$ cat src/rtl/mips_run_pkg.sv
// rtl/mips_run_pkg.sv - shared state encodings and helpers for the mips run controller
//
// Purpose: run-controller FSM state encoding and a constant clog2 helper.
// Ports:   none (package).
package mips_run_pkg;

  localparam int ST_W = 2;

  typedef enum logic [ST_W-1:0] {
    ST_RESET_HOLD = 2'b00,
    ST_RUN        = 2'b01,
    ST_HALTED     = 2'b10,
    ST_TIMEOUT    = 2'b11
  } run_state_t;

  // Smallest r with 2**r >= value; 0 for value <= 1.
  function automatic int clog2(input int value);
    int r;
    r = 0;
    while ((1 << r) < value) r++;
    return r;
  endfunction

endpackage

$ cat src/rtl/mips_rst_sync.sv
// rtl/mips_rst_sync.sv - 2-flop reset synchroniser, async assert / sync deassert
//
// Purpose: removes metastability from the release edge of the board reset while
//          still letting assertion take effect immediately.
// Ports:   clk      in  system clock
//          rst_in_n in  raw asynchronous active-low reset
//          rst_n    out synchronised active-low reset
module mips_rst_sync (
  input  logic clk,
  input  logic rst_in_n,
  output logic rst_n
);

  logic meta_q;
  logic sync_q;

  always_ff @(posedge clk or negedge rst_in_n) begin
    if (!rst_in_n) begin
      meta_q <= 1'b0;
      sync_q <= 1'b0;
    end else begin
      meta_q <= 1'b1;
      sync_q <= meta_q;
    end
  end

  assign rst_n = sync_q;

endmodule

$ cat src/rtl/mips_run_ctrl.sv
// rtl/mips_run_ctrl.sv - run controller: core reset sequencing, enable gating, counters, watchdog
//
// Purpose: holds the core in reset for RST_CYCLES after release/restart, then gates
//          core_en from run_en, counts enabled cycles and retires, and stops on halt,
//          no-retire watchdog or cycle budget. Optional retired-PC trace buffer is
//          built only when the macro MIPS_RUN_TRACE_EN is defined.
// Ports:   clk, rst (async active-low), run_en, restart, wb_valid, wb_pc[31:0], halt_req,
//          trace_idx  -> inputs
//          core_rst_n, core_en, cycle_cnt, retire_cnt, done, timeout, state[1:0],
//          trace_pc[31:0] -> outputs
module mips_run_ctrl
  import mips_run_pkg::*;
#(
  parameter int RST_CYCLES  = 16,
  parameter int CNT_W       = 32,
  parameter int WDOG_CYCLES = 256,
  parameter int MAX_CYCLES  = 2**20,
  parameter int TRACE_DEPTH = 8,
  localparam int IDX_W      = (clog2(TRACE_DEPTH) < 1) ? 1 : clog2(TRACE_DEPTH)
) (
  input  logic             clk,
  input  logic             rst,
  input  logic             run_en,
  input  logic             restart,
  input  logic             wb_valid,
  input  logic [31:0]      wb_pc,
  input  logic             halt_req,
  output logic             core_rst_n,
  output logic             core_en,
  output logic [CNT_W-1:0] cycle_cnt,
  output logic [CNT_W-1:0] retire_cnt,
  output logic             done,
  output logic             timeout,
  output logic [1:0]       state,
  input  logic [IDX_W-1:0] trace_idx,
  output logic [31:0]      trace_pc
);

  localparam int HOLD_W = (clog2(RST_CYCLES) < 1) ? 1 : clog2(RST_CYCLES);
  localparam int WD_W   = (clog2(WDOG_CYCLES + 1) < 1) ? 1 : clog2(WDOG_CYCLES + 1);
  localparam logic [HOLD_W-1:0] HOLD_LAST = HOLD_W'(RST_CYCLES - 1);
  localparam logic [WD_W-1:0]   WD_LAST   = WD_W'((WDOG_CYCLES == 0) ? 0 : WDOG_CYCLES - 1);
  localparam logic [63:0]       BUDGET_LAST = 64'(MAX_CYCLES) - 64'd1;

  logic rst_n;

  mips_rst_sync u_rst_sync (
    .clk      (clk),
    .rst_in_n (rst),
    .rst_n    (rst_n)
  );

  run_state_t        state_q, state_d;
  logic [HOLD_W-1:0] hold_cnt;
  logic [WD_W-1:0]   wdog;
  logic adv, retire, halt_hit, wdog_hit, budget_hit, hold_done, clear;

  always_comb begin
    state_d    = state_q;
    clear      = 1'b0;
    adv        = (state_q == ST_RUN) && core_en;
    retire     = adv && wb_valid;
    halt_hit   = retire && halt_req;
    // Expire on the enabled cycle that would take the watchdog to WDOG_CYCLES.
    wdog_hit   = (WDOG_CYCLES != 0) && adv && !wb_valid && (wdog == WD_LAST);
    budget_hit = (MAX_CYCLES != 0) && adv && (64'(cycle_cnt) == BUDGET_LAST);
    hold_done  = (hold_cnt == HOLD_LAST);
    case (state_q)
      ST_RESET_HOLD: if (hold_done) state_d = ST_RUN;
      ST_RUN: begin
        // Halt has priority over any expiry in the same cycle.
        if (halt_hit)                      state_d = ST_HALTED;
        else if (wdog_hit || budget_hit)   state_d = ST_TIMEOUT;
      end
      default: begin
        if (restart) begin
          state_d = ST_RESET_HOLD;
          clear   = 1'b1;
        end
      end
    endcase
  end

  always_ff @(posedge clk or negedge rst_n) begin
    if (!rst_n) begin
      state_q    <= ST_RESET_HOLD;
      hold_cnt   <= '0;
      core_rst_n <= 1'b0;
      core_en    <= 1'b0;
      cycle_cnt  <= '0;
      retire_cnt <= '0;
      wdog       <= '0;
      done       <= 1'b0;
      timeout    <= 1'b0;
    end else begin
      state_q <= state_d;
      if (clear) begin
        hold_cnt   <= '0;
        core_rst_n <= 1'b0;
        core_en    <= 1'b0;
        cycle_cnt  <= '0;
        retire_cnt <= '0;
        wdog       <= '0;
        done       <= 1'b0;
        timeout    <= 1'b0;
      end else begin
        if ((state_q == ST_RESET_HOLD) && !hold_done) hold_cnt <= hold_cnt + 1'b1;
        // Released on the same edge the FSM enters RUN; stays high in terminal
        // states, where the core is frozen by core_en instead.
        core_rst_n <= (state_d != ST_RESET_HOLD);
        core_en    <= (state_q == ST_RUN) && (state_d == ST_RUN) && run_en;
        if (adv) begin
          if (cycle_cnt != '1) cycle_cnt <= cycle_cnt + 1'b1;
          if (wb_valid)        wdog <= '0;
          else if (wdog != '1) wdog <= wdog + 1'b1;
        end
        if (retire && (retire_cnt != '1)) retire_cnt <= retire_cnt + 1'b1;
        if (halt_hit)                   done    <= 1'b1;
        else if (state_d == ST_TIMEOUT) timeout <= 1'b1;
      end
    end
  end

  assign state = state_q;

`ifdef MIPS_RUN_TRACE_EN
  logic [31:0]      trace_mem [TRACE_DEPTH];
  logic [IDX_W-1:0] wr_ptr;
  logic [IDX_W-1:0] rd_ptr;

  always_ff @(posedge clk or negedge rst_n) begin
    if (!rst_n) begin
      wr_ptr <= '0;
      for (int i = 0; i < TRACE_DEPTH; i++) trace_mem[i] <= '0;
    end else if (clear) begin
      wr_ptr <= '0;
      for (int i = 0; i < TRACE_DEPTH; i++) trace_mem[i] <= '0;
    end else if (retire) begin
      trace_mem[wr_ptr] <= wb_pc;
      wr_ptr            <= wr_ptr + 1'b1;
    end
  end

  // Index 0 is the newest entry; pointer arithmetic wraps at the power-of-2 depth.
  assign rd_ptr   = wr_ptr - 1'b1 - trace_idx;
  assign trace_pc = trace_mem[rd_ptr];
`else
  logic unused_trace;
  assign unused_trace = ^{trace_idx, wb_pc};
  assign trace_pc     = 32'h0;
`endif

endmodule

$ cat config.mk
export PLATFORM = ihp-sg13g2
export DESIGN_NAME = mips_run_ctrl
export DESIGN_NICKNAME = d
export VERILOG_FILES = /design/src/rtl/mips_run_pkg.sv /design/src/rtl/mips_rst_sync.sv /design/src/rtl/mips_run_ctrl.sv
export SDC_FILE = /design/constraint.sdc
export NUM_CORES = 1
export LEC_CHECK = 0
export CORE_MARGIN = 25
export CORE_UTILIZATION = 45
export DETAILED_ROUTE_END_ITERATION = 10
export DONT_BUFFER_PORTS = 1
export REMOVE_ABC_BUFFERS = 1
export SYNTH_ARGS = -nofsm -noshare
export SYNTH_HDL_FRONTEND = slang
export SYNTH_SLANG_ARGS = --single-unit
$ cat constraint.sdc
create_clock -name clk -period 1.7 [get_ports clk]
set_input_delay 0.085 -clock clk [delete_from_list [all_inputs] [get_ports clk]]
set_output_delay 0.085 -clock clk [all_outputs]
set_load 0.005 [all_outputs]
* Word-level counts from Yosys, hierarchy flattened
Index checks and enable logic that the tools add are counted.
** Storage, ports and cells
- Register bits :: 85
- Input bits :: 41
- Output and inout port bits :: 102
- Logic and storage cells :: 76
** Operators by class
- Add/subtract/negate cells :: 4
- Equality and inequality tests :: 10
- Muxes and demuxes :: 25
- Reduce and logical (&&, ||, !) cells :: 26
** Operator list (number)
- 32-bit two-way mux :: 5
- 32-bit by 1-bit adder with 32-bit output (second input constant) :: 2
- 32-bit inequality test (second input constant) :: 2
- 9-bit two-way mux :: 4
- 32-bit by 20-bit equality test with 1-bit output (second input constant) :: 1
- 2-bit nonzero test :: 7
- 1-bit logical AND :: 10
- 9-bit by 1-bit adder with 9-bit output (second input constant) :: 1
- 9-bit by 8-bit equality test with 1-bit output (second input constant) :: 1
- 1-bit two-way mux :: 9
- 9-bit inequality test (second input constant) :: 1
- 2-bit two-way mux :: 4
- 4-bit two-way mux :: 2
- 2-bit AND reduction :: 3
- 4-bit by 1-bit adder with 4-bit output (second input constant) :: 1
- 2-bit by 1-bit equality test with 1-bit output (second input constant) :: 2
- 4-bit equality test (second input constant) :: 1
- 2-bit one-hot mux with 2 select lines :: 1
- 3-bit nonzero test :: 1
- 2-bit equality test (second input constant) :: 1
- 1-bit logical NOT :: 2
- 2-bit logical NOT :: 1
- 2-bit by 1-bit inequality test with 1-bit output (second input constant) :: 1
- 2-bit OR reduction :: 1
- 1-bit logical OR :: 1

* Longest topological paths before layout
Gate-level depths: netlist of the first run.
- Depth after elaboration :: 12
- Gate-level depth with buffers :: 8
- Gate-level depth less buffers :: 6

* By module
From an unflattened synthesis of the first run, not the netlist that was laid out.
** Second synthesis, totals
- Cell total of the unflattened synthesis :: 608
- Area, all modules :: 9385.8 µm²
** Modules (own cells, without submodules)
- mips_run_ctrl :: times used 1, cells each 605, area an instance 9280.6 µm², sequential area each 4066.1 µm²
- mips_rst_sync :: times used 1, cells each 3, area an instance 105.2 µm², sequential area each 98.0 µm²

* Worst setup path before layout of the first run
Ideal clock, no wire load.
- Kind :: register to register
- From :: reg cycle_cnt[20]
- To :: reg cycle_cnt[1]
- Setup time :: 117 ps
- Arrival :: 1164 ps
- Required time :: 1583 ps
- Setup slack :: 419 ps
- Cell stages (with the launch flop) :: 9
- Path buffers :: 3
- Period minus slack after synthesis :: 1281 ps
- Cells stage by stage :: dfrbpq_1 buf_8 nand4_1 buf_2 nor4_2 nand4_1 buf_2 a21oi_2 a21o_1
** Between the ends
- Cells in the longest elaborated chain, start to end :: 3
** Ends and longest elaborated chain
- from (decl) :: line mips_run_ctrl.sv:30 : output logic [CNT_W-1:0] cycle_cnt,
- from (signal assigned) :: line mips_run_ctrl.sv:113 : if (cycle_cnt != '1) cycle_cnt <= cycle_cnt + 1'b1;
- 32-bit inequality test :: line mips_run_ctrl.sv:113
- 2-bit nonzero test (no source line)
- 2-bit AND reduction (no source line)
No other way between the ends.
A chain may end at the register's enable or synchronous reset.

* Final worst setup path of the first run
- From :: reg core_en
- To :: reg retire_cnt[21]
** Between the ends
- Cells in the longest elaborated chain, start to end :: 4
** Ends and longest elaborated chain
- from (decl) :: line mips_run_ctrl.sv:29 : output logic core_en,
- from (signal assigned) :: line mips_run_ctrl.sv:111 : core_en <= (state_q == ST_RUN) && (state_d == ST_RUN) && run_en;
- 1-bit logical AND :: line mips_run_ctrl.sv:61 : adv = (state_q == ST_RUN) && core_en;
- 1-bit logical AND :: line mips_run_ctrl.sv:62 : retire = adv && wb_valid;
- 1-bit logical AND :: line mips_run_ctrl.sv:117 : if (retire && (retire_cnt != '1)) retire_cnt <= retire_cnt + 1'b1;
- 2-bit nonzero test (no source line)
- to (signal assigned) :: line mips_run_ctrl.sv:117
- to (decl) :: line mips_run_ctrl.sv:31 : output logic [CNT_W-1:0] retire_cnt,
No other way between the ends.

==> metrics.yaml, run 1 <==
startpoint_type: "flop"
numCtsBuffers: 17
ir_drop_v: 0.01427
fp-row-count: 36
worstRegToRegCells: 7
dpl.hpwl_um: 15130
place_worst_setup_slack_ps: 134.9
syn_to_final_growth_pct: 11.08
grtUsageTotal: 0.07034
crit_top_cell: "buf_1"
relSlewSlack: 0.8367
post-route-min-period_ps: 1538
r2r_start: "core_en"
p_leak_nw: 622.1
placedInstanceArea_um2: 9018
hp-start: "wb_valid"
vias_per_cell: 6.616
root_buffer: "buf_8"
hold-path-endpoint: "wdog[0]"
mappedNetlistArea_um2: 8925
drt-pass1-iter-count: 5
status: "complete, but fails checks"
cts_buffer_depth: 2
cts_tree: "done"
htreeDepth: 4
worstSetupEndpointType: "flop"
fin_area_um2: 9914
coreArea_um2: 19070
cp_slowest_cell: "nor4_2"
crit_buf_inv: 2
initial_core_util: 0.4679
synth_top_area_frac: 0.4666
finalPower_mw: 6.326
clock-sinks: 85
nets: 662
hold_violations: 0
critPathRequiredTime_ps: 1870
die_w_um: 190.8
worstSetupPathType: "reg2reg"
ys_types: 38
violations: "fanout limit"
synth_most_common_cell: "dfrbpq_1"
grt_pass1_wl_um: 28790
cp_max_fo: 7
nFillCells: 1068
gp_congestion: 0.5646
fin_skew_ps: 6.758
grt_pass1_vias: 4058
overflow: 0
register_area_um2: 4166
vias: 4168
slew_violations: 0
drc: 0
cp-startpoint: "core_en"
grt_start_max_net_pins: 17
fmax_ghz: 0.6502
ys_top_cells_by_area: "dfrbpq_1 47%, buf_1 4.5%, nor2_1 3.7%"
rr_endpoint: "retire_cnt[21]"
setup_viol: 0
rrSetupSlack_ps: 160
worstPathArrival_ps: 1710
wl_um: 19170
yosysWarnings: 1
drv_fanout: 1
drt_iter0_drc: 267
layout_setup_ws_ps: 162.0
wl_per_cell_um: 30.43
io_pins: 143
die-area_um2: 36420
synthTopCellsByCount: "85 x dfrbpq_1, 55 x buf_1, 46 x nor2_1, 36 x o21ai_1"
clkLatencyLatePin_ps: 300
syn_inst: 570
maxCapViolations: 0
antenna_found_initial: 0
ant_nets: 0
yosys.area.top_type: "dfrbpq_1"
antennaDiodeCount: 0
synth-seq-cells: 85
cp_slowest_stage_delay_ps: 290
numPortBuffers: 0
whs_path_depth: 3
yosysSeqAreaShare: 0.4666
worst_slew_pin_slew_ps: 409.5
power_density_nw_per_um2: 638.1
die_h_um: 190.8
avgSynthCellArea_um2: 15.66
critical-path-top-delay-family: "simple AND/OR/NAND/NOR gates"
path_cells: "nand3b_1 -> buf_1 -> nor4_2 -> buf_1 -> nand3_1 -> or3_1 -> a21oi_1"
drive_gt1_frac: 0.05556
post-route-period-util: 0.9047
clk_pin_slew_ps: 30
hp-class: "in2reg"
multi_input_area_um2: 3975
ys.flop_type: "dfrbpq_1"
tap_cells: 0
## worst max path at each step
| stage | slack, ps | endpoint | depth (start not counted) |
|---|---|---|---|
| floorplan | -170 | retire_cnt[12] | 5 |
| global placement | 170 | cycle_cnt[11] | 6 |
| detailed placement | 130 | timeout | 5 |
| CTS | 120 | timeout | 5 |
| global route | -20 | cycle_cnt[4] | 6 |
| finish | 160 | retire_cnt[21] | 7 |
## layer usage
metal   vias to the layer above  global-route usage  wire length [um]
Metal5                        -                   0                 5
Metal4                        5           0.0001223               607
Metal3                      120              0.1109              8781
Metal2                     1926              0.1776              9778
Metal1                     2117                   -                 -
## cells in the final DEF (no fill, tap or decap), types with 8 or more instances in the layout
cell type,synthesis,routed
a21o_1,13,13
a21oi_1,35,35
and2_1,20,20
and3_1,10,10
and4_1,10,10
buf_1,55,62
buf_16,0,16
dfrbpq_1,85,84
inv_1,30,41
mux2_1,14,14
nand2_1,35,35
nand3_1,30,30
nand3b_1,8,8
nand4_1,25,25
nor2_1,46,46
nor3_1,20,20
nor4_1,16,15
o21ai_1,36,36
or3_1,16,16
tielo,1,32
## worst register-to-register path, stage delays in order, from the launching register on
cell	delay (ps)
dfrbpq_1	220
nand3b_1	90
buf_1	190
nor4_2	290
buf_1	180
nand3_1	180
or3_1	170
a21oi_1	90
## state kept, by name (all words and copies together), names as in the netlist, 2 cells and up
signal / cells
wdog: 9
retire_cnt: 32
state: 2
cycle_cnt: 32
hold_cnt: 4
## cell families after synthesis
family,after synthesis,synth area share
flip-flops,85,0.4666
AO/OA/AOI/OAI,93,0.1049
buffers and inverters,100,0.08762
multiplexers,14,0.02846
other,2,0.001626
AND/OR/NAND/NOR,263,0.2897
XOR/XNOR,13,0.02114
## report_power, final
group | total, mW | internal (mW) | switching [mW]
Combinational | 0.797 | 0.310 | 0.486
Sequential | 3.46 | 3.22 | 0.244
Clock | 2.07 | 1.43 | 0.644
## metrics by stage
stage | TNS (ps) | std cells | hold slack [ps] | utilization
CTS | 0 | 629 | 17.33 | 0.5186
global placement | 0 | 597 | 182.3 | 0.4728
floorplan | -8708 | 531 | 170.7 | -
global route | -79.77 | 630 | 35.47 | 0.5198
finish | 0 | 630 | 20.77 | 0.5198
detailed placement | 0 | 597 | 180.2 | 0.4728
## what timing repair did
action / 4_1_cts / 5_1_grt
endpoints found under the setup margin: 0 / 2
hold buffers: 4 / 0
setup buffers: 0 / 1
resized for setup: 0 / 2
hold endpoints to repair: 9 / 0
## final cells by class
| cell class | count | area share |
|---|---|---|
| Tie cell | 33 | 0.02416 |
| Clock buffer | 17 | 0.07559 |
| Clock inverter | 11 | 0.006040 |
| Sequential cell | 85 | 0.4202 |
| Multi-Input combinational cell | 383 | 0.4010 |
| Timing Repair Buffer | 71 | 0.05655 |
| Inverter | 30 | 0.01647 |
(Power assumes the default switching activity.)
==> inputs of run 2 (changes only) <==
--- a/config.mk
+++ b/config.mk
@@ -6,7 +6,7 @@
 export NUM_CORES = 1
 export LEC_CHECK = 0
 export CORE_MARGIN = 25
-export CORE_UTILIZATION = 45
+export CORE_UTILIZATION = 40
 export DETAILED_ROUTE_END_ITERATION = 10
 export DONT_BUFFER_PORTS = 1
 export REMOVE_ABC_BUFFERS = 1
==> metrics.yaml, run 2 (synthesized netlist as in run 1, its figures left out) <==
status: "complete, but fails checks"  # unchanged
violations: "fanout limit"  # unchanged
dpl.hpwl_um: 14790  # was 15,130 um
grtUsageTotal: 0.06497  # was 0.07034
numCtsBuffers: 17  # unchanged
relSlewSlack: 0.8563  # was 0.8367
maxCapViolations: 0  # unchanged
wl_metal4_um: 609  # was 607 um
power_density_nw_per_um2: 639.5  # was 638.1 nW/um^2
numPortBuffers: 0  # unchanged
path_cells: "and4_1 -> nand3_1 -> nor4_1 -> nand3_1 -> a22oi_1"  # was nand3b_1 -> buf_1 -> nor4_2 -> buf_1 -> nand3_1 -> or3_1 -> a21oi_1
finalSetupTns_ps: 0  # unchanged
cts_buffer_depth: 2  # unchanged
ir_drop_v: 0.006742  # was 0.01427 V
fin_area_um2: 9921  # was 9914 um^2
multi_input_area_um2: 3975  # unchanged
register_area_um2: 4164  # was 4166 um^2
grt_setup_unrepaired: "false"
syn_to_final_growth_pct: 11.16  # was 11.08%
reg.largest.list: "cycle_cnt: 32 flops, retire_cnt: 32 flops, wdog: 9 flops"  # unchanged
crit_buf_inv: 0  # was 2
drv_fanout: 1  # unchanged
cts_tree: "done"  # unchanged
placedInstanceArea_um2: 9005  # was 9018 um^2
vias: 4207  # was 4,168
worstSetupPathType: "reg2reg"  # unchanged
critPathRequiredTime_ps: 1860  # was 1870 ps
drc: 0  # unchanged
fp-row-count: 39  # was 36
clkLatencyLatePin_ps: 300  # about the same
grt_pass1_vias: 4068  # was 4,058
root_buffer: "buf_8"  # unchanged
p_leak_nw: 803.6  # was 622.1 nW
grt_pass1_wl_um: 29020  # was 28,790 um
tap_cells: 0  # unchanged
crit_top_cell: "nand3_1"  # was buf_1
critical-path-top-delay-family: "simple AND/OR/NAND/NOR gates"  # unchanged
wl_metal3_um: 8982  # was 8781 um
fmax_ghz: 0.6539  # was 0.6502 GHz
finalPower_mw: 6.345  # was 6.326 mW
htreeDepth: 4  # unchanged
cp_slowest_stage_delay_ps: 340  # was 290 ps
layout_commonest_cell: "dfrbpq_1"  # unchanged
antennaDiodeCount: 0  # unchanged
antenna_found_initial: 0  # unchanged
vias_per_cell: 6.720  # was 6.616
wl_um: 19030  # was 19,170 um
coreArea_um2: 21940  # was 19,070 um^2
wirelength_metal2_um: 9438  # was 9778 um
worstPathArrival_ps: 1690  # was 1710 ps
fin_skew_ps: 7.151  # was 6.758 ps
clk_pin_slew_ps: 30  # about the same
ant_nets: 0  # unchanged
io_pins: 143  # unchanged
startpoint_type: "flop"  # unchanged
gp_congestion: 0.5658  # was 0.5646
nFillCells: 1276  # was 1,068
slew_violations: 0  # unchanged
cp_max_fo: 6  # was 7
grt_start_max_net_pins: 17  # unchanged
nets: 658  # was 662
final_cell_mix: "85 x dfrbpq_1, 54 x buf_1, 46 x nor2_1, 41 x inv_1, 36 x o21ai_1"  # was 84 x dfrbpq_1, 62 x buf_1, 46 x nor2_1, 41 x inv_1, 36 x o21ai_1
die_w_um: 199.4  # was 190.8 um
cp_slowest_cell: "nor4_1"  # was nor4_2
worst_slew_pin_slew_ps: 360.2  # was 409.5 ps
die-area_um2: 39750  # was 36,420 um^2
drt_iter0_drc: 249  # was 267
overflow: 0  # unchanged
post-route-min-period_ps: 1529  # was 1538 ps
drt-pass1-iter-count: 4  # was 5
post-route-period-util: 0.8995  # was 0.9047
hp-class: "in2reg"  # unchanged
hold_violations: 0  # unchanged
drive_gt1_frac: 0.06070  # was 0.05556
wl_per_cell_um: 30.40  # was 30.43 um
clock-sinks: 85  # unchanged
die_h_um: 199.4  # was 190.8 um
initial_core_util: 0.4069  # was 0.4679
worstSetupEndpointType: "flop"  # unchanged
setup_viol: 0  # unchanged
-- run 2: cell count changes in the layout (fill, tap and decap cells not counted) --
cell	change
buf_1	-8
buf_8	+1
dfrbpq_1	+1
buf_4	+3
dfrbpq_2	-1
-- run 2: worst register-to-register path, stage by stage (launching register included) --
cell and delay, ps:
dfrbpq_1 280, and4_1 240, nand3_1 180, nor4_1 340, nand3_1 220, a22oi_1 140
-- run 2: cell type report --
| type | count | area share |
|---|---|---|
| Multi-Input combinational cell | 383 | 0.4007 |
| Inverter | 30 | 0.01646 |
| Tie cell | 33 | 0.02414 |
| Clock inverter | 11 | 0.006035 |
| Sequential cell | 85 | 0.4197 |
| Timing Repair Buffer | 67 | 0.05743 |
| Clock buffer | 17 | 0.07553 |
-- run 2: routing by layer --
metal / vias to the layer above / GRT usage / share of wire
Metal1: 2119 / - / -
Metal2: 1958 / 0.1565 / 0.50
Metal3: 130 / 0.1072 / 0.47
Metal4: 0 / 0.001460 / 0.032
Metal5: - / 0 / 0
-- run 2: what timing repair did --
action / 4_1_cts / 5_1_grt
gates resized for setup: 0 / 1
hold buffers: 4 / 0
setup buffers: 0 / 3
setup endpoints to repair: 0 / 9
endpoints found under the hold margin: 9 / 0
-- run 2: power breakdown --
part           switching [mW]  internal, mW
registers               0.264          3.22
clock network           0.660          1.43
logic                   0.461         0.317
-- run 2: path summary, 6_finish.rpt --
kind / slack (ps) / to / from / depth (start not counted)
max: 170 / cycle_cnt[29] / cycle_cnt[14] / 5
min: 20 / wdog[0] / wb_valid / 3
max reg2reg: 170 / cycle_cnt[29] / cycle_cnt[14] / 5
min reg2reg: 200 / u_rst_sync.rst_n / u_rst_sync.meta_q / 0
max in group asynchronous: 780 / retire_cnt[1] / u_rst_sync.rst_n / 2
min in group asynchronous: 280 / u_rst_sync.rst_n / rst / 1
-- run 2: per-stage QoR --
stage	hold WS (ps)	instances	setup WS (ps)	utilization
global placement	183.5	591	131.6	0.4105
floorplan	170.7	531	-166.8	-
detailed placement	183.4	591	62.22	0.4105
global route	29.48	626	2.929	0.4523
finish	17.22	626	170.8	0.4523
CTS	12.68	623	77.00	0.4504
==> inputs of run 3 (changes only) <==
--- a/config.mk
+++ b/config.mk
@@ -5,6 +5,7 @@
 export SDC_FILE = /design/constraint.sdc
 export NUM_CORES = 1
 export LEC_CHECK = 0
+export CORE_ASPECT_RATIO = 1.4
 export CORE_MARGIN = 25
 export CORE_UTILIZATION = 40
 export DETAILED_ROUTE_END_ITERATION = 10
==> constraint.sdc (replaced) <==
create_clock -name clk -period 1.7 [get_ports clk]
set_input_delay 0.085 -clock clk [delete_from_list [all_inputs] [get_ports clk]]
set_output_delay 0.085 -clock clk [all_outputs]
set_load 0.1 [all_outputs]
==> metrics.yaml, run 3 (synthesized netlist as in run 1, its figures left out) <==
maxCapViolations: 0  # unchanged
fin_skew_ps: 4.969  # was 7.151 ps
ir_drop_v: 0.008145  # was 0.006742 V
coreArea_um2: 21870  # was 21,940 um^2
grt_pass1_vias: 4269  # was 4,068
fp-row-count: 46  # was 39
wl_metal4_um: 640  # was 609 um
hp-start: "wb_valid"  # unchanged
wirelength_metal2_um: 10100  # was 9438 um
use_metal4: 0  # was 0.001460
status: "complete, but fails checks"  # unchanged
dpl.hpwl_um: 15920  # was 14,790 um
die_h_um: 226.7  # was 199.4 um
fin_area_um2: 10260  # was 9921 um^2
grt-busiest-layer: "Metal2"  # unchanged
antenna_found_initial: 0  # unchanged
clk_pin_slew_ps: 30  # about the same
place_worst_setup_slack_ps: 152.0  # was 62.22 ps
layout_setup_ws_ps: 144.2  # was 170.8 ps
startpoint_type: "flop"  # unchanged
antennaDiodeCount: 0  # unchanged
overflow: 0  # unchanged
post-route-min-period_ps: 1556  # was 1529 ps
hold_violations: 0  # unchanged
worstSetupEndpointType: "flop"  # unchanged
gp_congestion: 0.5552  # was 0.5658
root_buffer: "buf_8"  # unchanged
worstSetupPathType: "reg2reg"  # unchanged
drv_fanout: 1  # unchanged
placedInstanceArea_um2: 9360  # was 9005 um^2
r2r_start: "state[1]"  # was cycle_cnt[14]
critPathRequiredTime_ps: 1850  # was 1860 ps
drt-pass1-iter-count: 4  # unchanged
grt_setup_unrepaired: "false"  # unchanged
die-area_um2: 39960  # was 39,750 um^2
io_pins: 143  # unchanged
numPortBuffers: 0  # unchanged
die_w_um: 176.2  # was 199.4 um
htreeDepth: 4  # unchanged
vias_per_cell: 6.337  # was 6.720
p_leak_nw: 774.1  # was 803.6 nW
cts_buffer_depth: 2  # unchanged
cp_max_fo: 7  # was 6
nets: 709  # was 658
grtUsagemetal2: 0.1661  # was 0.1565
fmax_ghz: 0.6427  # was 0.6539 GHz
worstPathArrival_ps: 1710  # was 1690 ps
tap_cells: 0  # unchanged
drive_gt1_frac: 0.04727  # was 0.06070
wl_metal3_um: 8891  # was 8982 um
cp-startpoint: "state[1]"  # was cycle_cnt[14]
clock-sinks: 85  # unchanged
layout_commonest_cell: "buf_1"  # was dfrbpq_1
post-route-period-util: 0.9152  # was 0.8995
clkLatencyLatePin_ps: 290  # was 300 ps
power_density_nw_per_um2: 727.0  # was 639.5 nW/um^2
vias: 4290  # was 4,207
slew_violations: 0  # unchanged
ant_nets: 0  # unchanged
grtUsagemetal3: 0.1061  # was 0.1072
drt_iter0_drc: 231  # was 249
violations: "fanout limit"  # unchanged
grt_pass1_wl_um: 29970  # was 29,020 um
worst_slew_pin_slew_ps: 528.3  # was 360.2 ps
finalPower_mw: 7.460  # was 6.345 mW
initial_core_util: 0.4081  # was 0.4069
grt_start_max_net_pins: 17  # unchanged
grtUsageTotal: 0.06645  # was 0.06497
hold_ws_ps: 42.71  # was 17.22 ps
hp-class: "in2reg"  # unchanged
cts_tree: "done"  # unchanged
numCtsBuffers: 17  # unchanged
reg.largest.list: "cycle_cnt: 32 flops, retire_cnt: 32 flops, wdog: 9 flops"  # unchanged
drc: 0  # unchanged
final_cell_mix: "110 x buf_1, 85 x dfrbpq_1, 46 x nor2_1, 41 x inv_1, 36 x o21ai_1"  # was 85 x dfrbpq_1, 54 x buf_1, 46 x nor2_1, 41 x inv_1, 36 x o21ai_1
setup_viol: 0  # unchanged
wl_per_cell_um: 28.99  # was 30.40 um
relSlewSlack: 0.7893  # was 0.8563
syn_to_final_growth_pct: 14.96  # was 11.16%
wl_um: 19630  # was 19,030 um
==> run 3: cell count changes in the layout (fill, tap and decap cells not counted), sizes merged <==
| cell | change |
|---|---|
| buf | +51 |
==> run 3: timing repair <==
action | in CTS | in global routing
hold buffers | 4 | 0
setup buffers | 0 | 2
hold endpoints to repair | 9 | 0
resized for setup | 0 | 1
setup endpoints to repair | 0 | 3
==> run 3: per-layer routing <==
metal   share of wire  vias to the layer above
Metal5              0                        -
Metal4          0.033                        0
Metal3           0.45                      124
Metal2           0.51                     1953
Metal1              -                     2213
==> run 3: metrics by stage <==
| step | std cells | setup TNS [ps] | util |
|---|---|---|---|
| after floorplan | 531 | -25330 | - |
| after global placement | 643 | 0 | 0.4281 |
| after detailed placement | 643 | 0 | 0.4281 |
| after CTS | 675 | 0 | 0.4681 |
| after global routing | 677 | 0 | 0.4692 |
| final | 677 | 0 | 0.4692 |
==> run 3: critical path: stages (launching register included) <==
cell and delay, ps:
dfrbpq_1 240, nand3b_1 120, buf_1 180, nor4_1 370, nand4_1 230, and2_1 130
a221oi_1 140
==> run 3: report_power, final <==
part / internal, mW / switching [mW]
combinational: 0.362 / 1.56
clock: 1.43 / 0.638
sequential: 3.21 / 0.260
==> run 3: cell type report <==
class | instances | area (um^2)
Clock buffer | 17 | 749.3
Clock inverter | 11 | 59.88
Fill cell | 1297 | 11610
Inverter | 30 | 163.3
Multi-Input combinational cell | 383 | 3964
Sequential cell | 85 | 4164
Tie cell | 33 | 239.5
Timing Repair Buffer | 118 | 919.9
==> run 3: final timing paths <==
path | endpoint | slack [ps] | depth (start not counted)
min | wdog[0] | 40 | 3
min in group asynchronous | u_rst_sync.rst_n | 290 | 1
max | timeout | 140 | 6
max reg2reg | timeout | 140 | 6
min reg2reg | u_rst_sync.rst_n | 190 | 0
max in group asynchronous | cycle_cnt[3] | 710 | 2
